File: config.mk
export PLATFORM = asap7
export DESIGN_NAME = pwm_led_driver_flat
export DESIGN_NICKNAME = d
export VERILOG_FILES = /design/src/rtl/pwm_pkg.sv /design/src/rtl/pwm_led_driver_if.sv /design/src/rtl/pwm_channel.sv /design/src/rtl/pwm_led_driver.sv /design/src/flat_wrapper.sv
export SDC_FILE = /design/constraint.sdc
export NUM_CORES = 1
export LEC_CHECK = 0
export BUFFER_PORTS_ARGS = -buffer_cell BUFx3_ASAP7_75t_R
export CAP_MARGIN = 15
export CORE_MARGIN = 1
export CORE_UTILIZATION = 55
export CORNER = TC
export CTS_CLUSTER_SIZE = 10
export DETAILED_ROUTE_END_ITERATION = 16
export PLACE_DENSITY_LB_ADDON = 0.12
export SYNTH_ARGS = -nofsm -noshare
export SYNTH_HDL_FRONTEND = slang
export SYNTH_HIERARCHICAL = 1
export SYNTH_MINIMUM_KEEP_SIZE = 0
export SYNTH_SLANG_ARGS = --single-unit
File: constraint.sdc
# times in ps, capacitances in fF
create_clock -name clock -period 816 [get_ports clock]
set_input_delay 40.8 -clock clock [delete_from_list [all_inputs] [get_ports clock]]
set_output_delay 40.8 -clock clock [all_outputs]
set_load 5 [all_outputs]
File: src/rtl/pwm_pkg.sv
// rtl/pwm_pkg.sv - register map constants and field helpers for the PWM/LED output stage
package pwm_pkg;

  localparam int MAP_REGS  = 6;

  localparam int REG_LED   = 0;
  localparam int REG_CTRL  = 1;
  localparam int REG_PRESC = 2;
  localparam int REG_TOP   = 3;
  localparam int REG_DUTY0 = 4;
  localparam int REG_DUTY1 = 5;

  localparam int CTRL_EN0  = 0;
  localparam int CTRL_EN1  = 1;
  localparam int CTRL_INV0 = 2;
  localparam int CTRL_INV1 = 3;

  function automatic logic [7:0] get_reg(input logic [8*MAP_REGS-1:0] regs, input int idx);
    return regs[8*idx +: 8];
  endfunction

endpackage

File: src/rtl/pwm_led_driver_if.sv
// rtl/pwm_led_driver_if.sv - register-file input and pin outputs of the PWM/LED driver
interface pwm_led_driver_if #(parameter int REGCOUNT = 8);

  logic [8*REGCOUNT-1:0] registers_packed;
  logic [1:0]            pwm_out;
  logic [7:0]            led;
  logic                  period_tick;

  modport master (output registers_packed, input pwm_out, led, period_tick);
  modport slave  (input registers_packed, output pwm_out, led, period_tick);

endinterface

File: src/rtl/pwm_channel.sv
// rtl/pwm_channel.sv - one PWM channel: duty shadow, compare, enable/invert, output register
module pwm_channel (
  input  logic       clock,
  input  logic       reset,
  input  logic       load,
  input  logic [7:0] duty_in,
  input  logic [7:0] cnt,
  input  logic [7:0] top_sh,
  input  logic       en,
  input  logic       inv,
  output logic       pwm
);

  logic [7:0] duty_sh_q;
  logic       pwm_q;
  logic       pwm_d;
  logic       raw;

  // A duty beyond the period length means the compare never goes low.
  assign raw   = (duty_sh_q > top_sh) | (cnt < duty_sh_q);
  assign pwm_d = en ? (raw ^ inv) : 1'b0;

  always_ff @(posedge clock) begin
    if (reset) begin
      duty_sh_q <= 8'd0;
      pwm_q     <= 1'b0;
    end else begin
      if (load) duty_sh_q <= duty_in;
      pwm_q <= pwm_d;
    end
  end

  assign pwm = pwm_q;

endmodule

File: src/rtl/pwm_led_driver.sv
// rtl/pwm_led_driver.sv - prescaler, shared period counter and shadow loading feeding two PWM channels plus LED bus
module pwm_led_driver
  import pwm_pkg::*;
#(
  parameter int REGCOUNT = 8
) (
  input  logic             clock,
  input  logic             reset,
  pwm_led_driver_if.slave  bus
);

  logic [8*MAP_REGS-1:0] map_regs;
  logic [7:0] led_reg, ctrl, presc, top;
  logic [7:0] duty [2];

  assign map_regs = bus.registers_packed[8*MAP_REGS-1:0];
  assign led_reg  = get_reg(map_regs, REG_LED);
  assign ctrl     = get_reg(map_regs, REG_CTRL);
  assign presc    = get_reg(map_regs, REG_PRESC);
  assign top      = get_reg(map_regs, REG_TOP);
  assign duty[0]  = get_reg(map_regs, REG_DUTY0);
  assign duty[1]  = get_reg(map_regs, REG_DUTY1);

  logic unused_hi;
  if (REGCOUNT > MAP_REGS) begin : g_hi
    assign unused_hi = ^bus.registers_packed[8*REGCOUNT-1:8*MAP_REGS];
  end else begin : g_nohi
    assign unused_hi = 1'b0;
  end
  logic unused_bits;
  assign unused_bits = ^{unused_hi, ctrl[7:4]};

  logic [7:0] pcnt_q, pcnt_d;
  logic [7:0] cnt_q, cnt_d;
  logic [7:0] top_sh_q;
  logic [7:0] led_q;
  logic       load_pending_q;
  logic       period_tick_q;
  logic       tick, load;

  // pcnt above a freshly lowered PRESCALE wraps silently instead of ticking.
  assign tick = (pcnt_q == presc);
  assign load = tick & ((cnt_q == top_sh_q) | load_pending_q);

  always_comb begin
    pcnt_d = (pcnt_q >= presc) ? 8'd0 : pcnt_q + 8'd1;
    cnt_d  = cnt_q;
    if (load)      cnt_d = 8'd0;
    else if (tick) cnt_d = cnt_q + 8'd1;
  end

  always_ff @(posedge clock) begin
    if (reset) begin
      pcnt_q         <= 8'd0;
      cnt_q          <= 8'd0;
      top_sh_q       <= 8'd0;
      led_q          <= 8'd0;
      load_pending_q <= 1'b1;
      period_tick_q  <= 1'b0;
    end else begin
      pcnt_q        <= pcnt_d;
      cnt_q         <= cnt_d;
      led_q         <= led_reg;
      period_tick_q <= load;
      if (load) begin
        top_sh_q       <= top;
        load_pending_q <= 1'b0;
      end
    end
  end

  logic [1:0] pwm_w;
  for (genvar i = 0; i < 2; i++) begin : g_ch
    pwm_channel u_ch (
      .clock   (clock),
      .reset   (reset),
      .load    (load),
      .duty_in (duty[i]),
      .cnt     (cnt_q),
      .top_sh  (top_sh_q),
      .en      (ctrl[CTRL_EN0 + i]),
      .inv     (ctrl[CTRL_INV0 + i]),
      .pwm     (pwm_w[i])
    );
  end

  assign bus.pwm_out     = pwm_w;
  assign bus.led         = led_q;
  assign bus.period_tick = period_tick_q;

endmodule

File: src/flat_wrapper.sv
// flat-port wrapper written by rule: the top's interface ports become plain ports
module pwm_led_driver_flat import pwm_pkg::*;
#(
  parameter int REGCOUNT = 8
)
  (clock, reset, bus_registers_packed, bus_pwm_out, bus_led, bus_period_tick);
  pwm_led_driver_if #(.REGCOUNT(REGCOUNT)) bus_i ();
  input  logic clock;
  input  logic reset;
  input wire logic [$bits(bus_i.registers_packed)-1:0] bus_registers_packed;
  output wire logic [$bits(bus_i.pwm_out)-1:0] bus_pwm_out;
  output wire logic [$bits(bus_i.led)-1:0] bus_led;
  output wire logic [$bits(bus_i.period_tick)-1:0] bus_period_tick;
  assign bus_i.registers_packed = bus_registers_packed;
  assign bus_pwm_out = bus_i.pwm_out;
  assign bus_led = bus_i.led;
  assign bus_period_tick = bus_i.period_tick;
  pwm_led_driver #(.REGCOUNT(REGCOUNT)) u_core (.clock(clock), .reset(reset), .bus(bus_i));
endmodule
* After elaboration in Yosys (flattened, before gate mapping)
Index checks and enable logic that the tools add are counted.
** Operators by class
- Add/subtract/negate cells :: 2
- Order comparisons :: 5
- Equality and inequality tests :: 2
- Bitwise logic cells :: 8
- Reductions and logical operators :: 4
** Operators by type and width (number)
- $add 8x1->8 const B :: 2
- $eq 8x8->1 :: 2
- $gt 8x8->1 :: 2
- $lt 8x8->1 :: 2
- $ge 8x8->1 :: 1
- $reduce_or 2->1 :: 4
- $or 1x1->1 :: 3
- $not 1->1 :: 2
- $xor 1x1->1 :: 2
- $and 1x1->1 :: 1
** Word-level totals
- Flip-flop bits (word level) :: 52
- Output and inout bits :: 11
- Word-level logic and storage cells :: 31

* Depth between registers and ports, before layout
Gate-level depths: netlist of run 1.
- Depth in word-level cells :: 4
- Gate-level depth with buffers :: 10

* Cells and area by module
Netlist of run 1, hierarchy kept.
** By module, submodules not included
- pwm_led_driver :: instances 1, cells an instance 183, area each 24.465 µm², seq. area each 9.914 µm²
- pwm_channel :: instances 2, cells an instance 76, area each 9.696 µm², seq. area each 2.624 µm²

* Worst setup path before layout of run 1
OpenSTA, ideal clock, no wires.
- Path kind :: register to register
- Start point :: reg u_core.pcnt_q[5]
- End point :: reg u_core.g_ch[0].u_ch.duty_sh_q[4]
- Data arrival time :: 367.6 ps
- Required time :: 795.8 ps
- Path slack :: 428.2 ps
- Cell stages (with the launch flop) :: 11
- Buffers on the path :: 2
- Period minus slack after synthesis :: 387.8 ps
- Cells stage by stage :: DFFHQNx1 AND2x4 OR5x1 OR3x1 BUFx6f OR2x2 INVx3 INVx1 BUFx2 NAND2x1 OA211x2
** Between the ends
- Longest elaborated chain between the ends :: 2
** RTL lines
- from (decl) :: RTL line pwm_led_driver.sv:33 : logic [7:0] pcnt_q, pcnt_d;
- from (signal assigned) :: RTL line pwm_led_driver.sv:61 : pcnt_q <= pcnt_d;
- $eq 8x8->1 :: RTL line pwm_led_driver.sv:42 : assign tick = (pcnt_q == presc);
- $and 1x1->1 :: RTL line pwm_led_driver.sv:43 : assign load = tick & ((cnt_q == top_sh_q) | load_pending_q);
- named net u_core.load :: RTL line pwm_led_driver.sv:39 : logic tick, load;
- to (signal assigned) :: RTL line pwm_channel.sv:28 : if (load) duty_sh_q <= duty_in;
- to (decl) :: RTL line pwm_channel.sv:14 : logic [7:0] duty_sh_q;
The timed path passes the listed nets, and every way through them passes these cells.
A chain may end at the register's enable or synchronous reset.

* Final worst setup path of run 1
- Start point :: reg u_core.pcnt_q[5]
- End point :: reg u_core.g_ch[0].u_ch.duty_sh_q[1]
The elaborated chain is that of the path after synthesis.

==> results.json, run 1 <==
{
  "cts.root.buffer_cell": "BUFx2_ASAP7_75t_R",
  "syn2layout_area_growth_pct": 18.6,
  "clk_path_buf_depth": 2,
  "die_height_um": 10.9,
  "fp-row-count": 32,
  "largest-register": "u_core/g_ch.u_ch/duty_sh_q",
  "synth-main-ff-cell": "DFFHQNx1_ASAP7_75t_R",
  "launching_element_type_of_the_critical_path": "flop",
  "worst_hold_slack_ps": 4.30,
  "arrival_ps": 497,
  "slew_headroom": 0.458,
  "synth_nets": 401,
  "timing.hold.worst_path_depth": 2,
  "grt_first_pass_wirelength_mm": 1.30,
  "layout_commonest_cell": "BUFx3_ASAP7_75t_R",
  "insertion_delay_ps": 60,
  "sequentialPowerShare": 0.586,
  "finalNonFillerCells": 477,
  "drt_iter0_drc": 111,
  "first_global_vias": 3016,
  "placed_cells_incl_taps": 448,
  "post_drt_wl_per_cell_um": 1.68,
  "worst_path_dominant_cell_family": "simple AND/OR/NAND/NOR gates",
  "internal_power_mw": 0.0979,
  "clkPwrFrac": 0.266,
  "largest_register_ffs": 16,
  "finalSetupViolCount": 0,
  "timing.setup.tns_ps": 0,
  "min_to": "u_core/g_ch[1].u_ch/duty_sh_q[6]$_SDFFE_PP0P_",
  "grt_remaining_overflow": 0,
  "layout_worst_path_cycle_share": 0.552,
  "cts_tree": "built",
  "path_class": "reg2reg",
  "crit_chain": "AND2x4 > OR5x1 > OR3x1 > OR2x2 > INVx3 > INVx1 > NAND2x1 > OA211x2",
  "status": "complete, no violations",
  "number_of_routed_nets_with_antenna_violations": 0,
  "gates_resized_cts_repair": 0,
  "detailed_place.area_um2": 49.8,
  "detailroute.wirelength.m4_um": 79,
  "rr_worst_depth": 8,
  "minimum_setup_slack_in_the_final_design_ps": 366,
  "num_io_pins": 77,
  "floorplan.die.width_um": 10.9,
  "dr_pass1_iterations": 4,
  "ir_drop_uv": 768,
  "reg2reg_from": "u_core/pcnt_q[5]$_SDFF_PP0_",
  "hold_start": "bus_registers_packed[46]",
  "route.detailed.drc": 0,
  "ys_seq_elements": 52,
  "finalClockSkew_ps": 7.32,
  "inserted_clock_buffers": 5,
  "mappedNetlistArea_um2": 43.9,
  "data_required_time_of_the_worst_path_ps": 863,
  "critical_path.endpoint_type": "flop",
  "routed-via-count": 3192,
  "grt.total_usage": 0.0828,
  "core_area_um2": 76.5,
  "worst-path-max-fanout": 19,
  "design.die.area_um2": 119,
  "floorplan.initialDensity": 0.573,
  "power_leakage_nw": 54.9,
  "timing.critical_path.buf_inv": 2,
  "routed_via_density": 6.69,
  "most_frequent_cells_in_the_layout": "BUFx3_ASAP7_75t_R (56), DFFHQNx1_ASAP7_75t_R (52), OA211x2_ASAP7_75t_R (36), INVx1_ASAP7_75t_R (35), AND2x2_ASAP7_75t_R (27)",
  "clk_transition_reported_paths_ps": 50,
  "dp_hpwl_um": 617,
  "h_tree_depth": 2,
  "ys_async_sr_fraction": 0,
  "finalInstanceArea_um2": 52.0,
  "slowest_stage": "DFFHQNx1_ASAP7_75t_R",
  "cts_hold_repair.buffers": 8,
  "type_of_the_tightest_min_delay_check": "in2reg",
  "portBuffers": 56,
  "power_per_cell_area_mw_per_mm2": 2540,
  "design.final.nets": 478,
  "power_switching_share": 0.257,
  "number_of_setup_buffers_added_after_cts": 0,
  "timing_max_transition_violations_final": 0,
  "netlist_instances": 335,
  "synthDistinctLibCells": 30,
  "postLayoutCoreUtil": 0.680,
  "m3_length_um": 387,
  "max_slew.worst_pin.slew_ps": 173,
  "power_switching_mw": 0.0340,
  "crit_start": "u_core/pcnt_q[5]$_SDFF_PP0_",
  "yosysWarnings": 35,
  "r2r_slack_ps": 366,
  "max_cap_check_violation_count": 0,
  "routabilityCongestion": 0.554,
  "antenna_cells": 0,
  "totalPowerFinal_mw": 0.132,
  "grt_setup_unrepaired": "no",
  "clock-sinks": 52,
  "grt_max_degree": 28,
  "power_frac_comb": 0.148,
  "m2_length_um": 295,
  "synth.avg_cell_area_um2": 0.131,
  "yosysSeqAreaShare": 0.346,
  "timing.final.hold_violations": 0,
  "timing.critical_path.slowest_cell_delay_ps": 83,
  "wirelength_um": 800,
  "top_layer": "M5",
  "layout-drive-gt1-share": 0.528,
  "terminus_of_the_critical_flop_to_flop_path": "u_core/g_ch[0].u_ch/duty_sh_q[1]$_SDFFE_PP0P_",
  "dpl_worst_slack_ps": 373,
  "post-route-min-period_ps": 450,
  "fmaxAchievable_mhz": 2220
}
-- synth_stat cells (7+ instances only) --
| master | number | area share |
|---|---|---|
| DFFHQNx1_ASAP7_75t_R | 52 | 0.35 |
| OA211x2_ASAP7_75t_R | 36 | 0.096 |
| INVx1_ASAP7_75t_R | 35 | 0.035 |
| AND2x2_ASAP7_75t_R | 27 | 0.054 |
| NAND2x1_ASAP7_75t_R | 25 | 0.050 |
| OR3x1_ASAP7_75t_R | 19 | 0.038 |
| XOR2x2_ASAP7_75t_R | 15 | 0.055 |
| XNOR2x2_ASAP7_75t_R | 14 | 0.051 |
| OR2x2_ASAP7_75t_R | 13 | 0.026 |
| NOR2x1_ASAP7_75t_R | 11 | 0.022 |
| OA21x2_ASAP7_75t_R | 11 | 0.026 |
| AND4x1_ASAP7_75t_R | 8 | 0.019 |
| OR4x1_ASAP7_75t_R | 8 | 0.019 |
| AO21x1_ASAP7_75t_R | 7 | 0.014 |
| OA22x2_ASAP7_75t_R | 7 | 0.023 |
-- metal layers --
layer,up-vias,track usage
M7,-,0
M6,0,0
M1,1326,-
M4,37,0.0259
M3,183,0.168
M5,0,0.0297
M2,1646,0.179
-- power groups by stage --
stage | Sequential, mW | Clock, mW | Combinational, mW
2_1_floorplan | 0.0807 | 0 | 0.0106
3_5_place_dp | 0.0809 | 0 | 0.0179
6_report | 0.0773 | 0.0351 | 0.0195
4_1_cts | 0.0773 | 0.0358 | 0.0186
3_3_place_gp | 0.0808 | 0 | 0.0177
5_1_grt | 0.0775 | 0.0377 | 0.0204
-- cell families (layout without fill, tap and decap cells) --
family / after synthesis / in the layout / synth area share
fa+ha+maj: 6 / 6 / 0.0186
flops: 52 / 52 / 0.346
compound gates: 73 / 73 / 0.191
xor+xnor: 32 / 32 / 0.118
buf+inv: 43 / 121 / 0.0542
simple gates: 129 / 129 / 0.272
-- how the worst max path moves through the flow --
stage                                                          to  cells past startpoint  slack, ps
finish              u_core/g_ch[0].u_ch/duty_sh_q[1]$_SDFFE_PP0P_                      8        366
detailed placement  u_core/g_ch[0].u_ch/duty_sh_q[6]$_SDFFE_PP0P_                      8        373
global route        u_core/g_ch[0].u_ch/duty_sh_q[0]$_SDFFE_PP0P_                      8        346
floorplan           u_core/g_ch[0].u_ch/duty_sh_q[4]$_SDFFE_PP0P_                     10        428
global placement    u_core/g_ch[0].u_ch/duty_sh_q[2]$_SDFFE_PP0P_                      8        376
CTS                 u_core/g_ch[0].u_ch/duty_sh_q[6]$_SDFFE_PP0P_                      8        366
-- layout make-up --
cell class              instances  area (um2)
well taps                      64        1.87
repair buffers                 77        6.43
inverters                      36        1.60
flip-flops and latches         52        15.2
clock inverters                 2       0.175
multi-input cells             240        26.3
clock buffers                   6       0.481
fillers                       434        24.5
Note: power is estimated with default switching activity, not from simulation.
==> run 2: changes to the inputs <==
- CORE_UTILIZATION: 55 -> 50
- clock period: 816 -> 390 ps (I/O delays scaled with it)
==> results.json, run 2 (synthesis gave the netlist of run 1 again) <==
{
  "wirelength_um": 832,
  "arrival_ps": 408,
  "cp.depth": 8,
  "largest_register_ffs": 16,
  "floorplan.initialDensity": 0.514,
  "power_leakage_nw": 58.9,
  "routabilityCongestion": 0.546,
  "core_area_um2": 85.3,
  "grt_remaining_overflow": 0,
  "clock-sinks": 52,
  "post_drt_wl_per_cell_um": 1.59,
  "max_slew.worst_pin.slew_ps": 72.3,
  "terminus_of_the_critical_flop_to_flop_path": "u_core/g_ch[0].u_ch/duty_sh_q[7]$_SDFFE_PP0P_",
  "sequentialPowerShare": 0.542,
  "launching_element_type_of_the_critical_path": "flop",
  "power_per_cell_area_mw_per_mm2": 5370,
  "grt.total_usage": 0.0828,
  "route.detailed.drc": 0,
  "clk_transition_reported_paths_ps": 50,
  "slowest_stage": "DFFHQNx1_ASAP7_75t_R",
  "portBuffers": 56,
  "status": "complete, no violations",
  "dp_hpwl_um": 616,
  "worst-path-max-fanout": 16,
  "crit_start": "u_core/pcnt_q[5]$_SDFF_PP0_",
  "m3_length_um": 411,
  "number_of_setup_buffers_added_after_cts": 0,
  "n_fill_cell": 469,
  "critical_path.endpoint_type": "flop",
  "post-route-min-period_ps": 360,
  "dr_pass1_iterations": 4,
  "timing_max_transition_violations_final": 0,
  "h_tree_depth": 2,
  "timing.final.hold_violations": 0,
  "m2_length_um": 308,
  "finalSetupViolCount": 0,
  "first_global_vias": 3249,
  "path_class": "reg2reg",
  "worst_path_dominant_cell_family": "simple AND/OR/NAND/NOR gates",
  "reg2reg_from": "u_core/pcnt_q[5]$_SDFF_PP0_",
  "routed-via-count": 3384,
  "timing.setup.tns_ps": 0,
  "fmaxAchievable_mhz": 2780,
  "type_of_the_tightest_min_delay_check": "in2reg",
  "layout-drive-gt1-share": 0.577,
  "worst_setup_path_endpoint": "u_core/g_ch[0].u_ch/duty_sh_q[7]$_SDFFE_PP0P_",
  "r2r_slack_ps": 30,
  "power_frac_comb": 0.160,
  "timing.critical_path.buf_inv": 2,
  "drt_iter0_drc": 124,
  "insertion_delay_ps": 60,
  "design.die.area_um2": 129,
  "data_required_time_of_the_worst_path_ps": 438,
  "power_switching_mw": 0.0726,
  "rr_worst_depth": 8,
  "grt_max_degree": 28,
  "floorplan.die.width_um": 11.4,
  "detailroute.wirelength.m4_um": 72,
  "timing.critical_path.slowest_cell_delay_ps": 83,
  "antenna_cells": 0,
  "num_io_pins": 77,
  "worst_hold_slack_ps": 4.05,
  "largest-register": "u_core/g_ch.u_ch/duty_sh_q",
  "number_of_routed_nets_with_antenna_violations": 0,
  "layout_worst_path_cycle_share": 0.923,
  "max_cap_check_violation_count": 0,
  "internal_power_mw": 0.226,
  "clk_path_buf_depth": 2,
  "ir_drop_uv": 1760,
  "slew_headroom": 0.774,
  "routed_via_density": 6.46,
  "cts_tree": "built",
  "layout_commonest_cell": "BUFx2_ASAP7_75t_R",
  "fp-row-count": 34,
  "inserted_clock_buffers": 5,
  "design.final.nets": 521,
  "clkPwrFrac": 0.298,
  "die_height_um": 11.4,
  "crit_chain": "AND2x4 > OR5x1 > OR3x1 > OR2x2 > INVx3 > INVx2 > NAND2x1 > OA211x2",
  "most_frequent_cells_in_the_layout": "BUFx2_ASAP7_75t_R (65), BUFx3_ASAP7_75t_R (60), DFFHQNx1_ASAP7_75t_R (52), OA211x2_ASAP7_75t_R (36), INVx1_ASAP7_75t_R (33)",
  "power_switching_share": 0.243,
  "finalClockSkew_ps": 7.61,
  "grt_first_pass_wirelength_mm": 1.36,
  "grt_setup_unrepaired": "no",
  "cts.root.buffer_cell": "BUFx2_ASAP7_75t_R",
  "syn2layout_area_growth_pct": 26.8
}
==> run 2: how the worst min path moves through the flow <==
stage | depth (start not counted) | slack, ps | startpoint | end
detailed placement | 2 | 41 | bus_registers_packed[1] | u_core/bus.led[1]$_SDFF_PP0_
CTS | 4 | 0.6 | bus_registers_packed[0] | u_core/bus.led[0]$_SDFF_PP0_
global placement | 2 | 41 | bus_registers_packed[5] | u_core/bus.led[5]$_SDFF_PP0_
floorplan | 1 | 26 | bus_registers_packed[0] | u_core/bus.led[0]$_SDFF_PP0_
global route | 4 | 0.3 | bus_registers_packed[7] | u_core/bus.led[7]$_SDFF_PP0_
finish | 4 | 4 | bus_registers_packed[4] | u_core/bus.led[4]$_SDFF_PP0_
==> run 2: repair_timing <==
action                                 CTS  global route
resized for setup                        0             2
endpoints found under the hold margin   26             5
hold buffers                            55             5
setup endpoints to repair                0            16
==> run 2: worst min-delay path: cells and delay by family <==
kind	cells	cell delay [ps]
buf+inv	3	47
simple gates	1	18
==> run 2: layer usage <==
layer / GRT usage / vias to the layer above / part of all wire
M7: 0 / - / 0
M6: 0 / 0 / 0
M5: 0.0268 / 0 / 0.047
M4: 0.0252 / 39 / 0.087
M3: 0.173 / 159 / 0.49
M2: 0.177 / 1776 / 0.37
M1: - / 1410 / -
==> run 2: cell type report <==
class                           instances  area (um2)  area share
Inverter                               36        1.63      0.0294
Sequential cell                        52        15.2       0.273
Clock buffer                            7       0.773      0.0139
Clock inverter                          1       0.102     0.00184
Tap cell                               68        1.98      0.0357
Multi-Input combinational cell        240        26.3       0.473
Timing Repair Buffer                  120        9.62       0.173
==> run 2: stage by stage <==
step                std cells  power, mW  utilization  instance area [um2]  setup WS, ps
finish                    524      0.298        0.652                 55.6          29.9
global route              524      0.306        0.652                 55.6          17.6
CTS                       519      0.299        0.647                 55.2          3.31
detailed placement        456      0.207        0.590                 50.3          8.81
global placement          456      0.206        0.590                 50.3          12.3
floorplan                 335      0.191            -                 43.9          2.20
==> run 2: power by group through the flow <==
stage / sequential (mW) / combinational [mW] / clock (mW)
3_3_place_gp: 0.169 / 0.0373 / 0
3_5_place_dp: 0.169 / 0.0376 / 0
2_1_floorplan: 0.169 / 0.0221 / 0
6_report: 0.162 / 0.0477 / 0.0888
5_1_grt: 0.162 / 0.0498 / 0.0939
4_1_cts: 0.162 / 0.0468 / 0.0907
==> run 3: changes to the inputs <==
- CORE_UTILIZATION: 50 -> 55
- TNS_END_PERCENT: default -> 50
- clock period: 390 -> 420 ps (I/O delays scaled with it)
==> results.json, run 3 (synthesis gave the netlist of run 1 again) <==
{
  "max_cap_check_violation_count": 0,
  "fp-row-count": 32,
  "detailed_place.area_um2": 50.1,
  "largest_register_ffs": 16,
  "slew_headroom": 0.586,
  "max_slew.worst_pin.slew_ps": 132,
  "post-route-min-period_ps": 395,
  "antenna_cells": 0,
  "dp_hpwl_um": 606,
  "crit_start": "u_core/pcnt_q[5]$_SDFF_PP0_",
  "grt_remaining_overflow": 0,
  "wirelength_um": 811,
  "number_of_routed_nets_with_antenna_violations": 0,
  "worst_setup_path_endpoint": "u_core/g_ch[0].u_ch/duty_sh_q[6]$_SDFFE_PP0P_",
  "terminus_of_the_critical_flop_to_flop_path": "u_core/g_ch[0].u_ch/duty_sh_q[6]$_SDFFE_PP0P_",
  "critical_path.endpoint_type": "flop",
  "timing.critical_path.slowest_cell_delay_ps": 85,
  "reg2reg_from": "u_core/pcnt_q[5]$_SDFF_PP0_",
  "launching_element_type_of_the_critical_path": "flop",
  "first_global_vias": 3210,
  "type_of_the_tightest_min_delay_check": "in2reg",
  "post_drt_wl_per_cell_um": 1.58,
  "design.final.nets": 514,
  "layout-drive-gt1-share": 0.566,
  "grt.total_usage": 0.0853,
  "clk_transition_reported_paths_ps": 52,
  "largest-register": "u_core/g_ch.u_ch/duty_sh_q",
  "timing.setup.tns_ps": 0,
  "rr_worst_depth": 8,
  "number_of_setup_buffers_added_after_cts": 0,
  "finalSetupViolCount": 0,
  "n_fill_cell": 425,
  "cts.root.buffer_cell": "BUFx2_ASAP7_75t_R",
  "grt_setup_unrepaired": "no",
  "portBuffers": 56,
  "multi_input_comb_area_um2": 26.3,
  "cts_tree": "built",
  "path_class": "reg2reg",
  "postLayoutCoreUtil": 0.715,
  "h_tree_depth": 2,
  "data_required_time_of_the_worst_path_ps": 466,
  "crit_chain": "AND2x4 > OR5x1 > OR3x1 > OR2x2 > INVx3 > INVx1 > NAND2x1 > OA211x2",
  "layout_worst_path_cycle_share": 0.941,
  "inserted_clock_buffers": 5,
  "slowest_stage": "DFFHQNx1_ASAP7_75t_R",
  "routabilityCongestion": 0.553,
  "design.die.area_um2": 119,
  "floorplan.initialDensity": 0.573,
  "finalInstanceArea_um2": 54.7,
  "status": "complete, no violations",
  "arrival_ps": 441,
  "power_leakage_nw": 57.8,
  "timing.final.hold_violations": 0,
  "clock-sinks": 52,
  "worst_path_dominant_cell_family": "simple AND/OR/NAND/NOR gates",
  "drt_iter0_drc": 97,
  "timing.critical_path.buf_inv": 2,
  "num_io_pins": 77,
  "routed_via_density": 6.58,
  "floorplan.die.width_um": 10.9,
  "layout.area.seq_um2": 15.2,
  "worst-path-max-fanout": 16,
  "r2r_slack_ps": 25,
  "routed-via-count": 3376,
  "worst_hold_slack_ps": 3.23,
  "insertion_delay_ps": 61,
  "core_area_um2": 76.5,
  "route.detailed.drc": 0,
  "timing_max_transition_violations_final": 0,
  "finalClockSkew_ps": 7.69,
  "clk_path_buf_depth": 2,
  "ir_drop_uv": 1380,
  "most_frequent_cells_in_the_layout": "BUFx2_ASAP7_75t_R (59), BUFx3_ASAP7_75t_R (59), DFFHQNx1_ASAP7_75t_R (52), OA211x2_ASAP7_75t_R (36), INVx1_ASAP7_75t_R (35)",
  "gates_resized_cts_repair": 0,
  "dr_pass1_iterations": 4,
  "power_per_cell_area_mw_per_mm2": 4790,
  "grt_max_degree": 28,
  "grt_first_pass_wirelength_mm": 1.36,
  "syn2layout_area_growth_pct": 24.7,
  "die_height_um": 10.9,
  "cp.depth": 8,
  "fmaxAchievable_mhz": 2530
}
==> run 3: changes by cell type in the layout (fill, tap and decap cells not counted) <==
cell / delta
INVx1_ASAP7_75t_R: +2
INVx2_ASAP7_75t_R: -2
BUFx3_ASAP7_75t_R: -1
BUFx2_ASAP7_75t_R: -6
BUFx4f_ASAP7_75t_R: +1
BUFx10_ASAP7_75t_R: -2
INVx3_ASAP7_75t_R: +1
==> run 3: worst min-delay path by stage <==
stage,from,slack [ps],endpoint,cells after the start
final,bus_registers_packed[2],3,u_core/bus.led[2]$_SDFF_PP0_,4
after global routing,bus_registers_packed[2],0.3,u_core/bus.led[2]$_SDFF_PP0_,4
after CTS,bus_registers_packed[46],0.2,u_core/g_ch[1].u_ch/duty_sh_q[6]$_SDFFE_PP0P_,3
after detailed placement,bus_registers_packed[3],42,u_core/bus.led[3]$_SDFF_PP0_,2
after global placement,bus_registers_packed[2],42,u_core/bus.led[2]$_SDFF_PP0_,2
after floorplan,bus_registers_packed[0],27,u_core/bus.led[0]$_SDFF_PP0_,1
==> run 3: timing repair <==
| item | CTS | global route |
|---|---|---|
| endpoints found under the hold margin | 26 | 6 |
| endpoints found under the setup margin | 0 | 0 |
| hold buffers | 48 | 6 |
==> run 3: area by class of cell <==
| class | instances | share of cell area |
|---|---|---|
| clock buffers | 6 | 0.00880 |
| clock inverters | 2 | 0.00320 |
| inverters | 36 | 0.0293 |
| multi-input cells | 240 | 0.481 |
| flip-flops and latches | 52 | 0.277 |
| well taps | 64 | 0.0341 |
| repair buffers | 113 | 0.166 |
==> run 3: routing by layer <==
metal / routed length [um] / part of all wire / GRT usage
M7: 0 / 0 / 0
M6: 0 / 0 / 0
M5: 39 / 0.048 / 0.0307
M4: 73 / 0.090 / 0.0276
M3: 395 / 0.49 / 0.174
M2: 302 / 0.37 / 0.183
==> run 3: worst min-delay path: cells and delay by family <==
kind	cells	cell delay, ps
buf+inv	3	47
simple gates	1	18
==> run 3: power breakdown <==
part / internal (mW) / switching (mW) / total (mW) / leakage, nW
Clock: 0.0192 / 0.0491 / 0.0683 / 0.682
Combinational: 0.0272 / 0.0162 / 0.0434 / 45.6
Sequential: 0.148 / 0.00233 / 0.150 / 11.5
==> run 3: stage by stage <==
step | power, mW | worst slack, ps | std cells
floorplan | 0.177 | 32.2 | 335
global placement | 0.192 | 41.7 | 451
detailed placement | 0.192 | 37.4 | 451
CTS | 0.262 | 31.4 | 507
global route | 0.269 | 10.1 | 513
finish | 0.262 | 24.8 | 513
